File: config.mk
export PLATFORM = ihp-sg13g2
export DESIGN_NAME = msu_host_axis_flat
export DESIGN_NICKNAME = d
export VERILOG_FILES = /design/src/rtl/redun_mont_pkg.sv /design/src/rtl/msu_host_axis_if.sv /design/src/rtl/axis_word_ser.sv /design/src/rtl/msu_host_axis.sv /design/src/flat_wrapper.sv
export SDC_FILE = /design/constraint.sdc
export NUM_CORES = 1
export LEC_CHECK = 0
export BUFFER_PORTS_ARGS = -buffer_cell sg13g2_buf_4
export CORE_UTILIZATION = 45
export CTS_BUF_LIST = sg13g2_buf_16
export DETAILED_ROUTE_END_ITERATION = 6
export PLACE_DENSITY_LB_ADDON = 0.25
export SYNTH_ARGS = -nofsm -noshare
export SYNTH_HDL_FRONTEND = slang
export SYNTH_SLANG_ARGS = --single-unit
File: constraint.sdc
create_clock -name clk -period 11.9 [get_ports clk]
set_clock_uncertainty 0.1 [all_clocks]
set_input_delay 0.595 -clock clk [delete_from_list [all_inputs] [get_ports clk]]
set_output_delay 0.595 -clock clk [all_outputs]
set_load 0.005 [all_outputs]
File: src/rtl/redun_mont_pkg.sv
// Constants and shared helpers for the MSU squaring kernel and its host stream bridge.
package redun_mont_pkg;

   localparam int          DAT_BITS   = 128;
   localparam int          TOT_BITS   = 144;
   localparam logic [15:0] BUILD_SEED = 16'hA5C3;

   typedef enum logic [1:0] {
      H_IDLE,
      H_SEND,
      H_RECV,
      H_DONE
   } host_state_t;

   // Job frame: t_start, t_final, sq_in packed LSB-first, rounded up to whole words.
   function automatic int in_count(input int t_len, input int sq_in_bits, input int axi_len);
      return (2 * t_len + sq_in_bits + axi_len - 1) / axi_len;
   endfunction

   // Result frame: t_current, 16-bit seed, redundant sq_out.
   function automatic int out_count(input int t_len, input int sq_out_bits, input int axi_len);
      return (16 + t_len + sq_out_bits + axi_len - 1) / axi_len;
   endfunction

endpackage

File: src/rtl/msu_host_axis_if.sv
// AXI-stream channel; master drives payload, slave drives tready.
interface msu_host_axis_if #(
   parameter int AXI_LEN = 32
);
   logic                   tvalid;
   logic                   tready;
   logic [AXI_LEN-1:0]     tdata;
   logic [AXI_LEN/8-1:0]   tkeep;
   logic                   tlast;

   modport master (output tvalid, tdata, tkeep, tlast, input tready);
   modport slave  (input tvalid, tdata, tkeep, tlast, output tready);
endinterface

File: src/rtl/axis_word_ser.sv
// Load-and-shift serializer: emits N words of W bits LSB-first with tlast on the final word.
module axis_word_ser #(
   parameter int W = 32,
   parameter int N = 8
) (
   input  logic           clk,
   input  logic           rst,
   input  logic           load,
   input  logic [N*W-1:0] load_data,
   input  logic           ready,
   output logic           valid,
   output logic [W-1:0]   data,
   output logic           last,
   output logic           done
);
   localparam int CW = $clog2(N + 1);

   logic [N*W-1:0] sh;
   logic [CW-1:0]  cnt;
   logic           act;

   // Zero fill on shift leaves the register cleared once the frame has gone out.
   always_ff @(posedge clk or posedge rst) begin
      if (rst) begin
         sh  <= '0;
         cnt <= '0;
         act <= 1'b0;
      end else if (load) begin
         sh  <= load_data;
         cnt <= '0;
         act <= 1'b1;
      end else if (act && ready) begin
         sh  <= sh >> W;
         cnt <= cnt + 1'b1;
         if (cnt == CW'(N - 1))
            act <= 1'b0;
      end
   end

   assign valid = act;
   assign data  = sh[W-1:0];
   assign last  = act && (cnt == CW'(N - 1));
   assign done  = act && ready && last;

endmodule

File: src/rtl/msu_host_axis.sv
// Host-side job serializer / result deserializer for the MSU kernel stream pair.
// Optional: define MSU_HOST_SEED_CHECK_EN to flag seed mismatches in res_err[1].
module msu_host_axis
   import redun_mont_pkg::*;
#(
   parameter int AXI_LEN     = 32,
   parameter int T_LEN       = 64,
   parameter int SQ_IN_BITS  = DAT_BITS,
   parameter int SQ_OUT_BITS = TOT_BITS
) (
   input  logic                   clk,
   input  logic                   reset,
   input  logic                   job_valid,
   output logic                   job_ready,
   input  logic [T_LEN-1:0]       job_t_start,
   input  logic [T_LEN-1:0]       job_t_final,
   input  logic [SQ_IN_BITS-1:0]  job_sq_in,
   msu_host_axis_if.master        m_axis,
   msu_host_axis_if.slave         s_axis,
   output logic                   res_valid,
   input  logic                   res_ready,
   output logic [T_LEN-1:0]       res_t_current,
   output logic [15:0]            res_seed,
   output logic [SQ_OUT_BITS-1:0] res_sq_out,
   output logic [1:0]             res_err,
   output logic                   busy
);
   localparam int IN_COUNT  = in_count(T_LEN, SQ_IN_BITS, AXI_LEN);
   localparam int OUT_COUNT = out_count(T_LEN, SQ_OUT_BITS, AXI_LEN);
   localparam int IN_W      = IN_COUNT * AXI_LEN;
   localparam int OUT_W     = OUT_COUNT * AXI_LEN;
   localparam int RC_W      = $clog2(OUT_COUNT + 1);

   host_state_t       state, state_nxt;
   logic              job_hs, tx_done;
   logic              rx_hs, rx_last_cnt, rx_end, seed_bad;
   logic [IN_W-1:0]   tx_load;
   logic [OUT_W-1:0]  rx_reg, rx_nxt;
   logic [RC_W-1:0]   rx_cnt;
   logic              unused_tkeep;

   assign job_ready     = (state == H_IDLE);
   assign busy          = (state != H_IDLE);
   assign res_valid     = (state == H_DONE);
   assign s_axis.tready = (state == H_RECV);
   assign job_hs        = job_valid && job_ready;
   assign tx_load       = IN_W'({job_sq_in, job_t_final, job_t_start});
   assign m_axis.tkeep  = '1;
   assign unused_tkeep  = ^s_axis.tkeep;

   axis_word_ser #(.W(AXI_LEN), .N(IN_COUNT)) u_tx (
      .clk       (clk),
      .rst       (reset),
      .load      (job_hs),
      .load_data (tx_load),
      .ready     (m_axis.tready),
      .valid     (m_axis.tvalid),
      .data      (m_axis.tdata),
      .last      (m_axis.tlast),
      .done      (tx_done)
   );

   // Frame ends on tlast or on the expected word count, whichever comes first.
   assign rx_hs       = s_axis.tvalid && s_axis.tready;
   assign rx_last_cnt = (rx_cnt == RC_W'(OUT_COUNT - 1));
   assign rx_end      = rx_hs && (s_axis.tlast || rx_last_cnt);
   assign rx_nxt      = {s_axis.tdata, rx_reg[OUT_W-1:AXI_LEN]};

`ifdef MSU_HOST_SEED_CHECK_EN
   assign seed_bad = (rx_nxt[T_LEN +: 16] != (rx_nxt[15:0] ^ BUILD_SEED));
`else
   assign seed_bad = 1'b0;
`endif

   always_ff @(posedge clk or posedge reset) begin
      if (reset) state <= H_IDLE;
      else       state <= state_nxt;
   end

   always_comb begin
      state_nxt = state;
      case (state)
         H_IDLE:  if (job_hs)    state_nxt = H_SEND;
         H_SEND:  if (tx_done)   state_nxt = H_RECV;
         H_RECV:  if (rx_end)    state_nxt = H_DONE;
         H_DONE:  if (res_ready) state_nxt = H_IDLE;
         default:                state_nxt = H_IDLE;
      endcase
   end

   always_ff @(posedge clk or posedge reset) begin
      if (reset) begin
         rx_reg        <= '0;
         rx_cnt        <= '0;
         res_t_current <= '0;
         res_seed      <= '0;
         res_sq_out    <= '0;
         res_err       <= '0;
      end else begin
         if (state == H_SEND && tx_done) begin
            rx_cnt <= '0;
         end else if (rx_hs) begin
            rx_reg <= rx_nxt;
            rx_cnt <= rx_cnt + 1'b1;
         end
         // Capture straight from the incoming beat so DONE follows the last handshake directly.
         if (state == H_RECV && rx_end) begin
            res_t_current <= rx_nxt[T_LEN-1:0];
            res_seed      <= rx_nxt[T_LEN +: 16];
            res_sq_out    <= rx_nxt[T_LEN+16 +: SQ_OUT_BITS];
            res_err       <= {seed_bad, (s_axis.tlast != rx_last_cnt)};
         end
      end
   end

endmodule
File: src/flat_wrapper.sv
// flat-port wrapper written by rule: the top's interface ports become plain ports
module msu_host_axis_flat import redun_mont_pkg::*;
#(
   parameter int AXI_LEN     = 32,
   parameter int T_LEN       = 64,
   parameter int SQ_IN_BITS  = DAT_BITS,
   parameter int SQ_OUT_BITS = TOT_BITS
)
  (clk, reset, job_valid, job_ready, job_t_start, job_t_final, job_sq_in, res_valid, res_ready, res_t_current, res_seed, res_sq_out, res_err, busy, m_axis_tvalid, m_axis_tdata, m_axis_tkeep, m_axis_tlast, m_axis_tready, s_axis_tvalid, s_axis_tdata, s_axis_tkeep, s_axis_tlast, s_axis_tready);
  msu_host_axis_if #(.AXI_LEN(AXI_LEN)) m_axis_i ();
  msu_host_axis_if #(.AXI_LEN(AXI_LEN)) s_axis_i ();
  input  logic clk;
  input  logic reset;
  input  logic job_valid;
  output logic job_ready;
  input  logic [T_LEN-1:0] job_t_start;
  input  logic [T_LEN-1:0] job_t_final;
  input  logic [SQ_IN_BITS-1:0] job_sq_in;
  output logic res_valid;
  input  logic res_ready;
  output logic [T_LEN-1:0] res_t_current;
  output logic [15:0] res_seed;
  output logic [SQ_OUT_BITS-1:0] res_sq_out;
  output logic [1:0] res_err;
  output logic busy;
  output wire logic [$bits(m_axis_i.tvalid)-1:0] m_axis_tvalid;
  output wire logic [$bits(m_axis_i.tdata)-1:0] m_axis_tdata;
  output wire logic [$bits(m_axis_i.tkeep)-1:0] m_axis_tkeep;
  output wire logic [$bits(m_axis_i.tlast)-1:0] m_axis_tlast;
  input wire logic [$bits(m_axis_i.tready)-1:0] m_axis_tready;
  input wire logic [$bits(s_axis_i.tvalid)-1:0] s_axis_tvalid;
  input wire logic [$bits(s_axis_i.tdata)-1:0] s_axis_tdata;
  input wire logic [$bits(s_axis_i.tkeep)-1:0] s_axis_tkeep;
  input wire logic [$bits(s_axis_i.tlast)-1:0] s_axis_tlast;
  output wire logic [$bits(s_axis_i.tready)-1:0] s_axis_tready;
  assign m_axis_tvalid = m_axis_i.tvalid;
  assign m_axis_tdata = m_axis_i.tdata;
  assign m_axis_tkeep = m_axis_i.tkeep;
  assign m_axis_tlast = m_axis_i.tlast;
  assign m_axis_i.tready = m_axis_tready;
  assign s_axis_i.tvalid = s_axis_tvalid;
  assign s_axis_i.tdata = s_axis_tdata;
  assign s_axis_i.tkeep = s_axis_tkeep;
  assign s_axis_i.tlast = s_axis_tlast;
  assign s_axis_tready = s_axis_i.tready;
  msu_host_axis #(.AXI_LEN(AXI_LEN), .T_LEN(T_LEN), .SQ_IN_BITS(SQ_IN_BITS), .SQ_OUT_BITS(SQ_OUT_BITS)) u_core (.clk(clk), .reset(reset), .job_valid(job_valid), .job_ready(job_ready), .job_t_start(job_t_start), .job_t_final(job_t_final), .job_sq_in(job_sq_in), .m_axis(m_axis_i), .s_axis(s_axis_i), .res_valid(res_valid), .res_ready(res_ready), .res_t_current(res_t_current), .res_seed(res_seed), .res_sq_out(res_sq_out), .res_err(res_err), .busy(busy));
endmodule
==> results of run 1 <==
-- cells by family after synthesis --
family                 Yosys count
buffers and inverters          212
flip-flops                     683
AND/OR/NAND/NOR                546
other                            2
AO/OA/AOI/OAI                  493
XOR/XNOR                         3
multiplexers                   416
-- power by group through the flow --
stage	Clock [mW]	Combinational, mW	Sequential [mW]
after floorplan	0	0.739	4.07
after global placement	0	0.967	4.11
after detailed placement	0	0.993	4.12
after CTS	2.09	0.997	4.10
after global routing	2.17	1.10	4.14
final	2.07	0.993	4.09
-- cell type report --
class	count	area [um2]
fill	5954	53100
tie	5	36.3
clock buffer	114	5170
timing repair buffer	895	10500
inverter	7	45.4
multi-input combinational	1458	16500
sequential	683	33500
-- worst min-delay path, delay by kind of cell, from the launching register on --
| kind | cells | cell delay, ps |
|---|---|---|
| and+or+nand+nor | 1 | 40 |
| AOI/OAI and AO/OA | 1 | 50 |
| DFF | 1 | 170 |
-- placed cells by master, fill, tap and decap left out, types with 2 or more instances in the layout --
cell type  instances
dfrbpq_1         683
buf_4            557
mux2_1           416
buf_1            338
nand2_1          280
o21ai_1          263
a21oi_1          228
and2_1           228
buf_16           114
nand2_2           13
nor2_1            10
inv_2              4
nand3_1            4
tiehi              4
nor3_1             3
inv_1              3
nand3b_1           2
nor2b_1            2
xor2_1             2
-- metrics by stage --
step           util, %  hold WS, ps  setup slack, ps  power (mW)
3_5_place_dp      51.0          184             8290        5.11
3_3_place_gp      51.0          180             8420        5.08
6_report          55.3          191             8670        7.16
5_1_grt           55.3          208             8450        7.40
2_1_floorplan        -          171             5250        4.81
4_1_cts           55.3          193             8700        7.18
-- per-layer routing --
metal / global-route usage (%) / up-vias / part of all wire, %
Metal2: 22.7 / 9067 / 51
Metal4: 0.101 / 4 / 1.6
Metal1: - / 10200 / -
Metal3: 17.0 / 266 / 48
Metal5: 0 / - / 0.0089
-- worst paths after layout --
check / start / end / slack, ps / depth (start not counted)
max: s_axis_tvalid / u_core.res_seed[8]$_DFFE_PP0P_ / 8670 / 10
min: u_core.u_tx.sh[249]$_DFFE_PP0P_ / u_core.u_tx.sh[249]$_DFFE_PP0P_ / 190 / 2
max reg2reg: u_core.state[1]$_DFFE_PP0P_ / u_core.res_seed[8]$_DFFE_PP0P_ / 8720 / 9
min reg2reg: u_core.u_tx.sh[249]$_DFFE_PP0P_ / u_core.u_tx.sh[249]$_DFFE_PP0P_ / 190 / 2
max in group asynchronous: reset / u_core.u_tx.sh[45]$_DFFE_PP0P_ / 9390 / 10
min in group asynchronous: reset / u_core.u_tx.sh[236]$_DFFE_PP0P_ / 400 / 2
==> metrics.md, run 1 <==
| Metric | Value |
|---|---|
| CP Cell Sequence | buf_4 -> nand3b_1 -> a21oi_2 -> buf_1 -> buf_1 -> buf_1 -> buf_1 -> buf_1 -> buf_1 -> mux2_1 |
| Flops & latches, synth | 683 |
| Max-fanout violation count | 1 |
| Synth cell count leaders | dfrbpq_1 (683), mux2_1 (416), nand2_1 (280) |
| Nets | 3452 |
| Via-per-instance ratio | 6.18 |
| Post-synth top area share | 62.0% |
| P_sw | 1.38 mW |
| Most common cell on crit path | buf_1 |
| Std-Cell Rows | 91 |
| MaxCap Viol Count | 0 |
| Sw frac | 19.3% |
| Xor and xnor area share after synthesis | 0.0807% |
| Cell variety after synth | 29 |
| Finished layout cell area | 65800 um2 |
| Max IR drop VDD | 1.98 mV |
| Post-Route WL | 113000 um |
| I/O pin cnt | 567 |
| Skew-Pair Late Insertion Delay | 340 ps |
| Starting density of the core | 45.4% |
| Placer Congestion | 0.602 |
| Largest family of logic cells by synthesized area | multiplexers |
| Drt first pass iters | 5 |
| Initial antenna violation count | 0 |
| CP startpoint kind | primary input |
| Simple-Gate Fraction of Synth Area | 8.29% |
| Comb power frac | 13.9% |
| Placement Cell Area | 60600 um2 |
| Area of the core | 119000 um2 |
| CTS tree | done |
| Max reg flops | 256 |
| Worst path max stage delay | 420 ps |
| Die Width | 381 um |
| CTS root buf | buf_16 |
| Clk network pwr share | 29.0% |
| Critical-path top delay cell | nand3b_1 |
| Routed Antenna Nets | 0 |
| Buffers on Ports | 557 |
| RSZ-0062 raised after global routing | false |
| First-pass GRT wire length | 164000 um |
| Die area | 145000 um2 |
| Crit path max fanout | 8 |
| Die Ht | 381 um |
| Clock buffer depth | 3 |
| Crit. End Element | flop |
| CTS-repair resized insts | 0 |
| Slew HR | 79.5% |
| CTS Sinks | 683 |
| Hold_buf cts | 0 |
| Post-CTS Setup Bufs | 0 |
| Largest net degree at the start of global routing | 17 |
| N_diodes | 0 |
| Crit path required time | 12020 ps |
| Final-report setup violation count | 0 |
| Routed wire length on Metal3 | 53900 um |
| Leak | 3890 nW |
| Gr ovfl total | 0 |
| Syn_area_per_cell | 22.9 um2 |
| Final Hold Fails | 0 |
| Slew Viols, Final | 0 |
| Vias | 19600 |
| Synth area leader | dfrbpq_1 |
| Post-synthesis instance area | 54000 um2 |
| Hpwl dp | 91900 um |
| Ranking of synthesized cells by area | dfrbpq_1 (62%), mux2_1 (14%), o21ai_1 (4.4%), a21oi_1 (3.8%), and2_1 (3.8%) |
| H-tree depth | 4 |
| Failing checks | max-fanout violations |
| Fraction of layout cells with a size suffix above 1 | 21.8% |
| Crit path buf inv count | 7 |
| Status | complete, but fails checks |
| Area growth from synthesis to layout | 21.9% |
| Post-Route Setup TNS | 0 ps |
| Crit path DAT | 3350 ps |
| Top-count cell post-synth | dfrbpq_1 |
| Period minus WS final | 3230 ps |
| Clock buffer count from CTS | 103 |
| Complex-gate fraction of the synthesized area | 8.30% |
| Hold WC Path Type | flop to flop |
| Metal2 wire length | 56900 um |
| Setup CP Type | primary input to flop |
| DR WL/cell | 35.6 um |
| P_int | 5.77 mW |
| Post-synthesis sequential area ratio | 62.0% |
| Post-synthesis mux area share | 14.0% |
| Clock slew at reported path FFs | 20 ps |
| Power density over cell area | 109 nW/um2 |
| Synth Flop Type | dfrbpq_1 |
| WL Metal4 | 1850 um |
| Period utilisation layout | 27.1% |
| Register share of total power | 57.2% |
| GRT Util Overall | 9.84% |
| FMAX | 310 MHz |
| Vias in the first global route | 21100 |
| DRC viols | 0 |
| Cells after synthesis | 2355 |
| Tap cells | 0 |
| Slew @ Worst Pin | 514 ps |
| YS warnings | 1 |
| CP delay by family, top | buffers and inverters |
| DP Cell Count | 3048 |
| Post-Layout Cell Count | 3162 |
| Drt initial violations | 930 |
Note: power is estimated with default switching activity, not from simulation.
==> run 2: changes to the inputs <==
ABC_AREA = 1   (was unset)
clock period = 3.25 ns   (was 11.9 ns; I/O delays follow)
==> metrics.md, run 2 <==
| Metric | Value |
|---|---|
| Crit. End Element | flop |
| Post-Layout Cell Count | 4110 |
| Final Util | 60.5% |
| # fillers | 5747 |
| YS warnings | 1 |
| CP Cell Sequence | nor2_2 -> inv_2 -> nor2_2 -> buf_1 -> buf_1 -> buf_1 -> buf_1 -> buf_1 -> buf_1 -> nor3_1 -> a21oi_1 -> o21ai_1 |
| Hpwl dp | 91600 um |
| Max reg flops | 256 |
| Commonest cells after routing, fill and taps aside | dfrbpq_1 (683), o21ai_1 (640), buf_4 (557), inv_1 (461), nand2_1 (430) |
| DP Cell Count | 3705 |
| Most common cell after layout, fill and taps aside | dfrbpq_1 |
| Routed wire length on Metal3 | 54600 um |
| Synth area leader | dfrbpq_1 |
| First-pass GRT wire length | 179000 um |
| Worst path max stage delay | 230 ps |
| Drt initial violations | 1254 |
| Complex-gate fraction of the synthesized area | 14.7% |
| Syn_area_per_cell | 18.0 um2 |
| Cells after synthesis | 2975 |
| RSZ-0062 raised after global routing | false |
| Period utilisation layout | 65.1% |
| Simple-Gate Fraction of Synth Area | 10.2% |
| Period minus WS final | 2110 ps |
| WL Metal4 | 4640 um |
| Largest family of logic cells by synthesized area | compound AO/OA/AOI/OAI gates |
| CTS root buf | buf_16 |
| Clock buffer depth | 3 |
| Final Hold Fails | 0 |
| Critical-path top delay cell | buf_1 |
| Skew-Pair Late Insertion Delay | 340 ps |
| H-tree depth | 4 |
| Post-synthesis instance area | 53600 um2 |
| Routed Antenna Nets | 0 |
| Vias | 23600 |
| DR WL/cell | 29.3 um |
| Gr ovfl total | 0 |
| Nets | 4400 |
| Ranking of synthesized cells by area | dfrbpq_1 (62%), o21ai_1 (11%), nand2_1 (5.8%), inv_1 (4.7%), nor3_1 (3.9%) |
| Crit path DAT | 2230 ps |
| Std-Cell Rows | 90 |
| R2R Path Start | u_core.state[1]$_DFFE_PP0P_ |
| Pre-CTS setup slack | 1180 ps |
| CP startpoint kind | flop |
| Slew Viols, Final | 0 |
| Initial antenna violation count | 0 |
| Cell variety after synth | 25 |
| GRT Util Overall | 10.7% |
| CTS tree | done |
| Crit. Startpoint | u_core.state[1]$_DFFE_PP0P_ |
| Leak | 3510 nW |
| Slew HR | 88.6% |
| Slew @ Worst Pin | 286 ps |
| Area of the core | 117000 um2 |
| Largest net degree at the start of global routing | 17 |
| Hold WS | 67.5 ps |
| Via-per-instance ratio | 5.74 |
| Hold path start | s_axis_tvalid |
| MaxCap Viol Count | 0 |
| Post-Route Setup TNS | 0 ps |
| DRC viols | 0 |
| Post-CTS Setup Bufs | 0 |
| Final worst setup slack | 1140 ps |
| Die area | 145000 um2 |
| R2r setup slk | 1140 ps |
| Drt first pass iters | 5 |
| Clock slew at reported path FFs | 30 ps |
| Multi-input gate area | 13900 um2 |
| Final-report setup violation count | 0 |
| Synth cell count leaders | dfrbpq_1 (683), o21ai_1 (640), inv_1 (462) |
| Xor and xnor area share after synthesis | 0% |
| Post-Route WL | 120000 um |
| N_diodes | 0 |
| Worst r2r dst | u_core.u_tx.sh[127]$_DFFE_PP0P_ |
| Die Width | 380 um |
| Post-synth top area share | 62.4% |
| Synth Flop Type | dfrbpq_1 |
| Metal2 wire length | 61200 um |
| Area growth from synthesis to layout | 32.2% |
| Vias in the first global route | 25000 |
| Setup CP Type | flop to flop |
| Hold worst-path end | u_core.rx_reg[157]$_DFFE_PP0P_ |
| Failing checks | max-fanout violations |
| Crit path max fanout | 8 |
| Tap cells | 0 |
| Hold path depth | 4 |
| Post-synthesis sequential area ratio | 62.4% |
| Register area | 33500 um2 |
| I/O pin cnt | 567 |
| Buffers on Ports | 557 |
| Hold WC Path Type | primary input to flop |
| Fraction of layout cells with a size suffix above 1 | 16.7% |
| FMAX | 473 MHz |
| R2R cell count | 12 |
| Pwr Total | 25.1 mW |
| Crit path required time | 3370 ps |
| Placer Congestion | 0.577 |
| Post-synthesis mux area share | 1.08% |
| CTS Sinks | 683 |
| Clock buffer count from CTS | 103 |
| Power density over cell area | 353 nW/um2 |
| Top-count cell post-synth | dfrbpq_1 |
| Die Ht | 380 um |
| Max IR drop VDD | 5.94 mV |
| Starting density of the core | 45.8% |
| Flops & latches, synth | 683 |
| Finished layout cell area | 70900 um2 |
| Most common cell on crit path | buf_1 |
| Status | complete, but fails checks |
| Max-fanout violation count | 1 |
| Placement Cell Area | 61000 um2 |
## run 2: cell count changes after synthesis, moves of 24 or more
cell and change:
and2_1 -227, buf_16 -35, buf_2 +24, buf_8 +55
inv_1 +458, mux2_1 -384, nand2_1 +150, nor3_1 +229
o21ai_1 +377
## run 2: cells by family (layout without fill, tap and decap cells)
kind of cell,count (synthesis),after routing
flops,683,683
buf+inv,703,1835
other cells,2,5
compound gates,868,868
simple gates,687,687
mux,32,32
## run 2: layout make-up
class,count,area share [%]
clock buffers,114,7.29
inverters,465,3.60
multi-input cells,1587,19.6
flip-flops and latches,683,47.2
tie cells,5,0.0511
repair buffers,1256,22.3
## run 2: timing repair
action / CTS / global route
gates resized for setup: 0 / 0
endpoints found under the hold margin: 325 / 0
hold buffers: 291 / 0
## run 2: metal layers
metal | global-route usage [%] | vias up | part of all wire (%)
Metal5 | 0 | - | 0
Metal4 | 0.608 | 0 | 3.9
Metal3 | 17.6 | 481 | 45
Metal2 | 25.1 | 10700 | 51
Metal1 | - | 12400 | -
## run 2: worst max path at each step
stage,endpoint,depth (start not counted),slack [ps]
detailed placement,u_core.u_tx.sh[3]$_DFFE_PP0P_,11,1180
finish,u_core.u_tx.sh[127]$_DFFE_PP0P_,12,1140
floorplan,u_core.res_err[0]$_DFFE_PP0P_,1,1300
global placement,u_core.u_tx.sh[6]$_DFFE_PP0P_,11,1200
global route,u_core.u_tx.sh[127]$_DFFE_PP0P_,12,950
CTS,u_core.u_tx.sh[3]$_DFFE_PP0P_,11,1180
## run 2: critical path: cells and delay by family, from the launching register on
family	cells	cell delay, ps
buffers and inverters	7	1160
AND/OR/NAND/NOR	3	310
flip-flops	1	220
AO/OA/AOI/OAI	2	200
## run 2: report_power, final
group / internal (mW) / total [mW] / switching (mW)
registers: 13.6 / 13.9 / 0.307
logic: 1.49 / 3.63 / 2.14
clock network: 5.08 / 7.59 / 2.50
==> run 3: changes to the inputs <==
clock period = 2.14 ns   (was 3.25 ns; I/O delays follow)
==> metrics.md, run 3 (same netlist as run 2, synthesis figures left out) <==
| Metric | Value |
|---|---|
| Status | complete, but fails checks |
| Failing checks | max-fanout violations |
| Final Util | 60.8% |
| Power density over cell area | 536 nW/um2 |
| Placer Congestion | 0.576 |
| CP Cell Sequence | nor2_2 -> inv_2 -> nor2_2 -> buf_1 -> buf_1 -> buf_1 -> buf_1 -> nand2_1 -> o21ai_1 |
| Pre-CTS setup slack | 359 ps |
| Hold path start | m_axis_tready |
| Most common cell on crit path | buf_1 |
| Skew-Pair Late Insertion Delay | 370 ps |
| Multi-input gate area | 13900 um2 |
| Placement Cell Area | 61400 um2 |
| Starting density of the core | 45.8% |
| First-pass GRT wire length | 182000 um |
| H-tree depth | 4 |
| Die Width | 380 um |
| Slew @ Worst Pin | 247 ps |
| Clock buffer count from CTS | 103 |
| Clock slew at reported path FFs | 30 ps |
| Slew HR | 90.2% |
| Crit path max fanout | 8 |
| I/O pin cnt | 567 |
| DRC viols | 0 |
| Buffers on Ports | 557 |
| Slew Viols, Final | 0 |
| Final worst setup slack | 326 ps |
| CTS tree | done |
| CP startpoint kind | flop |
| Max reg flops | 256 |
| Area growth from synthesis to layout | 33.0% |
| Fraction of layout cells with a size suffix above 1 | 17.5% |
| Vias in the first global route | 24800 |
| WL Metal4 | 4630 um |
| Tap cells | 0 |
| Drt initial violations | 1519 |
| R2r setup slk | 330 ps |
| Initial antenna violation count | 0 |
| Area of the core | 117000 um2 |
| Period utilisation layout | 84.8% |
| Setup CP Type | flop to flop |
| Hpwl dp | 92500 um |
| Final-report setup violation count | 0 |
| Hold WC Path Type | primary input to flop |
| Via-per-instance ratio | 5.77 |
| Worst r2r dst | u_core.u_tx.sh[249]$_DFFE_PP0P_ |
| Post-Route Setup TNS | 0 ps |
| Largest net degree at the start of global routing | 17 |
| Die Ht | 380 um |
| Die area | 145000 um2 |
| Drt first pass iters | 5 |
| Max-fanout violation count | 1 |
| # fillers | 5679 |
| Final Hold Fails | 0 |
| Clock buffer depth | 3 |
| Crit path required time | 2250 ps |
| Worst path max stage delay | 220 ps |
| Routed wire length on Metal3 | 55300 um |
| R2R cell count | 9 |
| Routed Antenna Nets | 0 |
| R2R Path Start | u_core.state[1]$_DFFE_PP0P_ |
| Commonest cells after routing, fill and taps aside | dfrbpq_1 (683), o21ai_1 (640), buf_4 (562), inv_1 (461), nand2_1 (430) |
| Finished layout cell area | 71300 um2 |
| N_diodes | 0 |
| Vias | 23900 |
| Leak | 3500 nW |
| Period minus WS final | 1810 ps |
| RSZ-0062 raised after global routing | false |
| Most common cell after layout, fill and taps aside | dfrbpq_1 |
| Crit. End Element | flop |
| Post-Route WL | 123000 um |
| Nets | 4423 |
| Register area | 33500 um2 |
| Gr ovfl total | 0 |
| Hold WS | 82.0 ps |
| FMAX | 551 MHz |
| DR WL/cell | 29.7 um |
| GRT Util Overall | 10.9% |
| MaxCap Viol Count | 0 |
| CTS root buf | buf_16 |
| Hold path depth | 5 |
| Hold worst-path end | u_core.u_tx.sh[217]$_DFFE_PP0P_ |
| Critical-path top delay cell | dfrbpq_1 |
| Max IR drop VDD | 11.1 mV |
| Crit path DAT | 1930 ps |
| Post-CTS Setup Bufs | 0 |
| CTS Sinks | 683 |
| Std-Cell Rows | 90 |
| Metal2 wire length | 62900 um |
[run 3: cell count changes in the layout (fill, tap and decap cells not counted), sizes merged]
cell,previous run,this run
buf,1079,1099
dlygate4sd3,291,294
[run 3: cell type report]
class,instances,share of cell area (%)
inverter,465,3.58
timing repair buffer,1279,22.7
tie,5,0.0509
multi-input combinational,1587,19.5
sequential,683,46.9
clock buffer,114,7.25
[run 3: power by group]
part	switching [mW]	internal, mW
sequential	0.472	20.6
clock	3.79	7.72
combinational	3.32	2.37
[run 3: metrics by stage]
step	instances	total power, mW
6_report	4133	38.3
5_1_grt	4133	39.6
4_1_cts	4133	38.2
3_5_place_dp	3725	26.4
3_3_place_gp	3725	26.3
2_1_floorplan	2978	24.8
[run 3: repair_timing]
action                    4_1_cts  5_1_grt
resized for setup               0        0
hold endpoints to repair      325        0
hold buffers                  294        0
[run 3: per-layer routing]
metal	vias to the layer above	track usage [%]	part of all wire [%]
Metal1	12500	-	-
Metal2	10800	26.0	51
Metal3	548	17.8	45
Metal4	0	0.460	3.8
Metal5	-	0	0
[run 3: worst max path at each step]
stage	start	to	slack, ps
floorplan	reset	u_core.res_err[0]$_DFFE_PP0P_	240
global placement	u_core.state[1]$_DFFE_PP0P_	u_core.rx_reg[175]$_DFFE_PP0P_	420
detailed placement	u_core.state[1]$_DFFE_PP0P_	u_core.rx_reg[171]$_DFFE_PP0P_	360
CTS	u_core.state[1]$_DFFE_PP0P_	u_core.state[0]$_DFFE_PP0P_	290
global route	u_core.state[1]$_DFFE_PP0P_	u_core.state[0]$_DFFE_PP0P_	160
finish	u_core.state[1]$_DFFE_PP0P_	u_core.u_tx.sh[249]$_DFFE_PP0P_	330
[run 3: critical path: cells and delay by family (launching register included)]
kind                   cells  cell delay, ps
and+or+nand+nor            3             440
DFF                        1             220
AOI/OAI and AO/OA          1              60
buffers and inverters      5             860
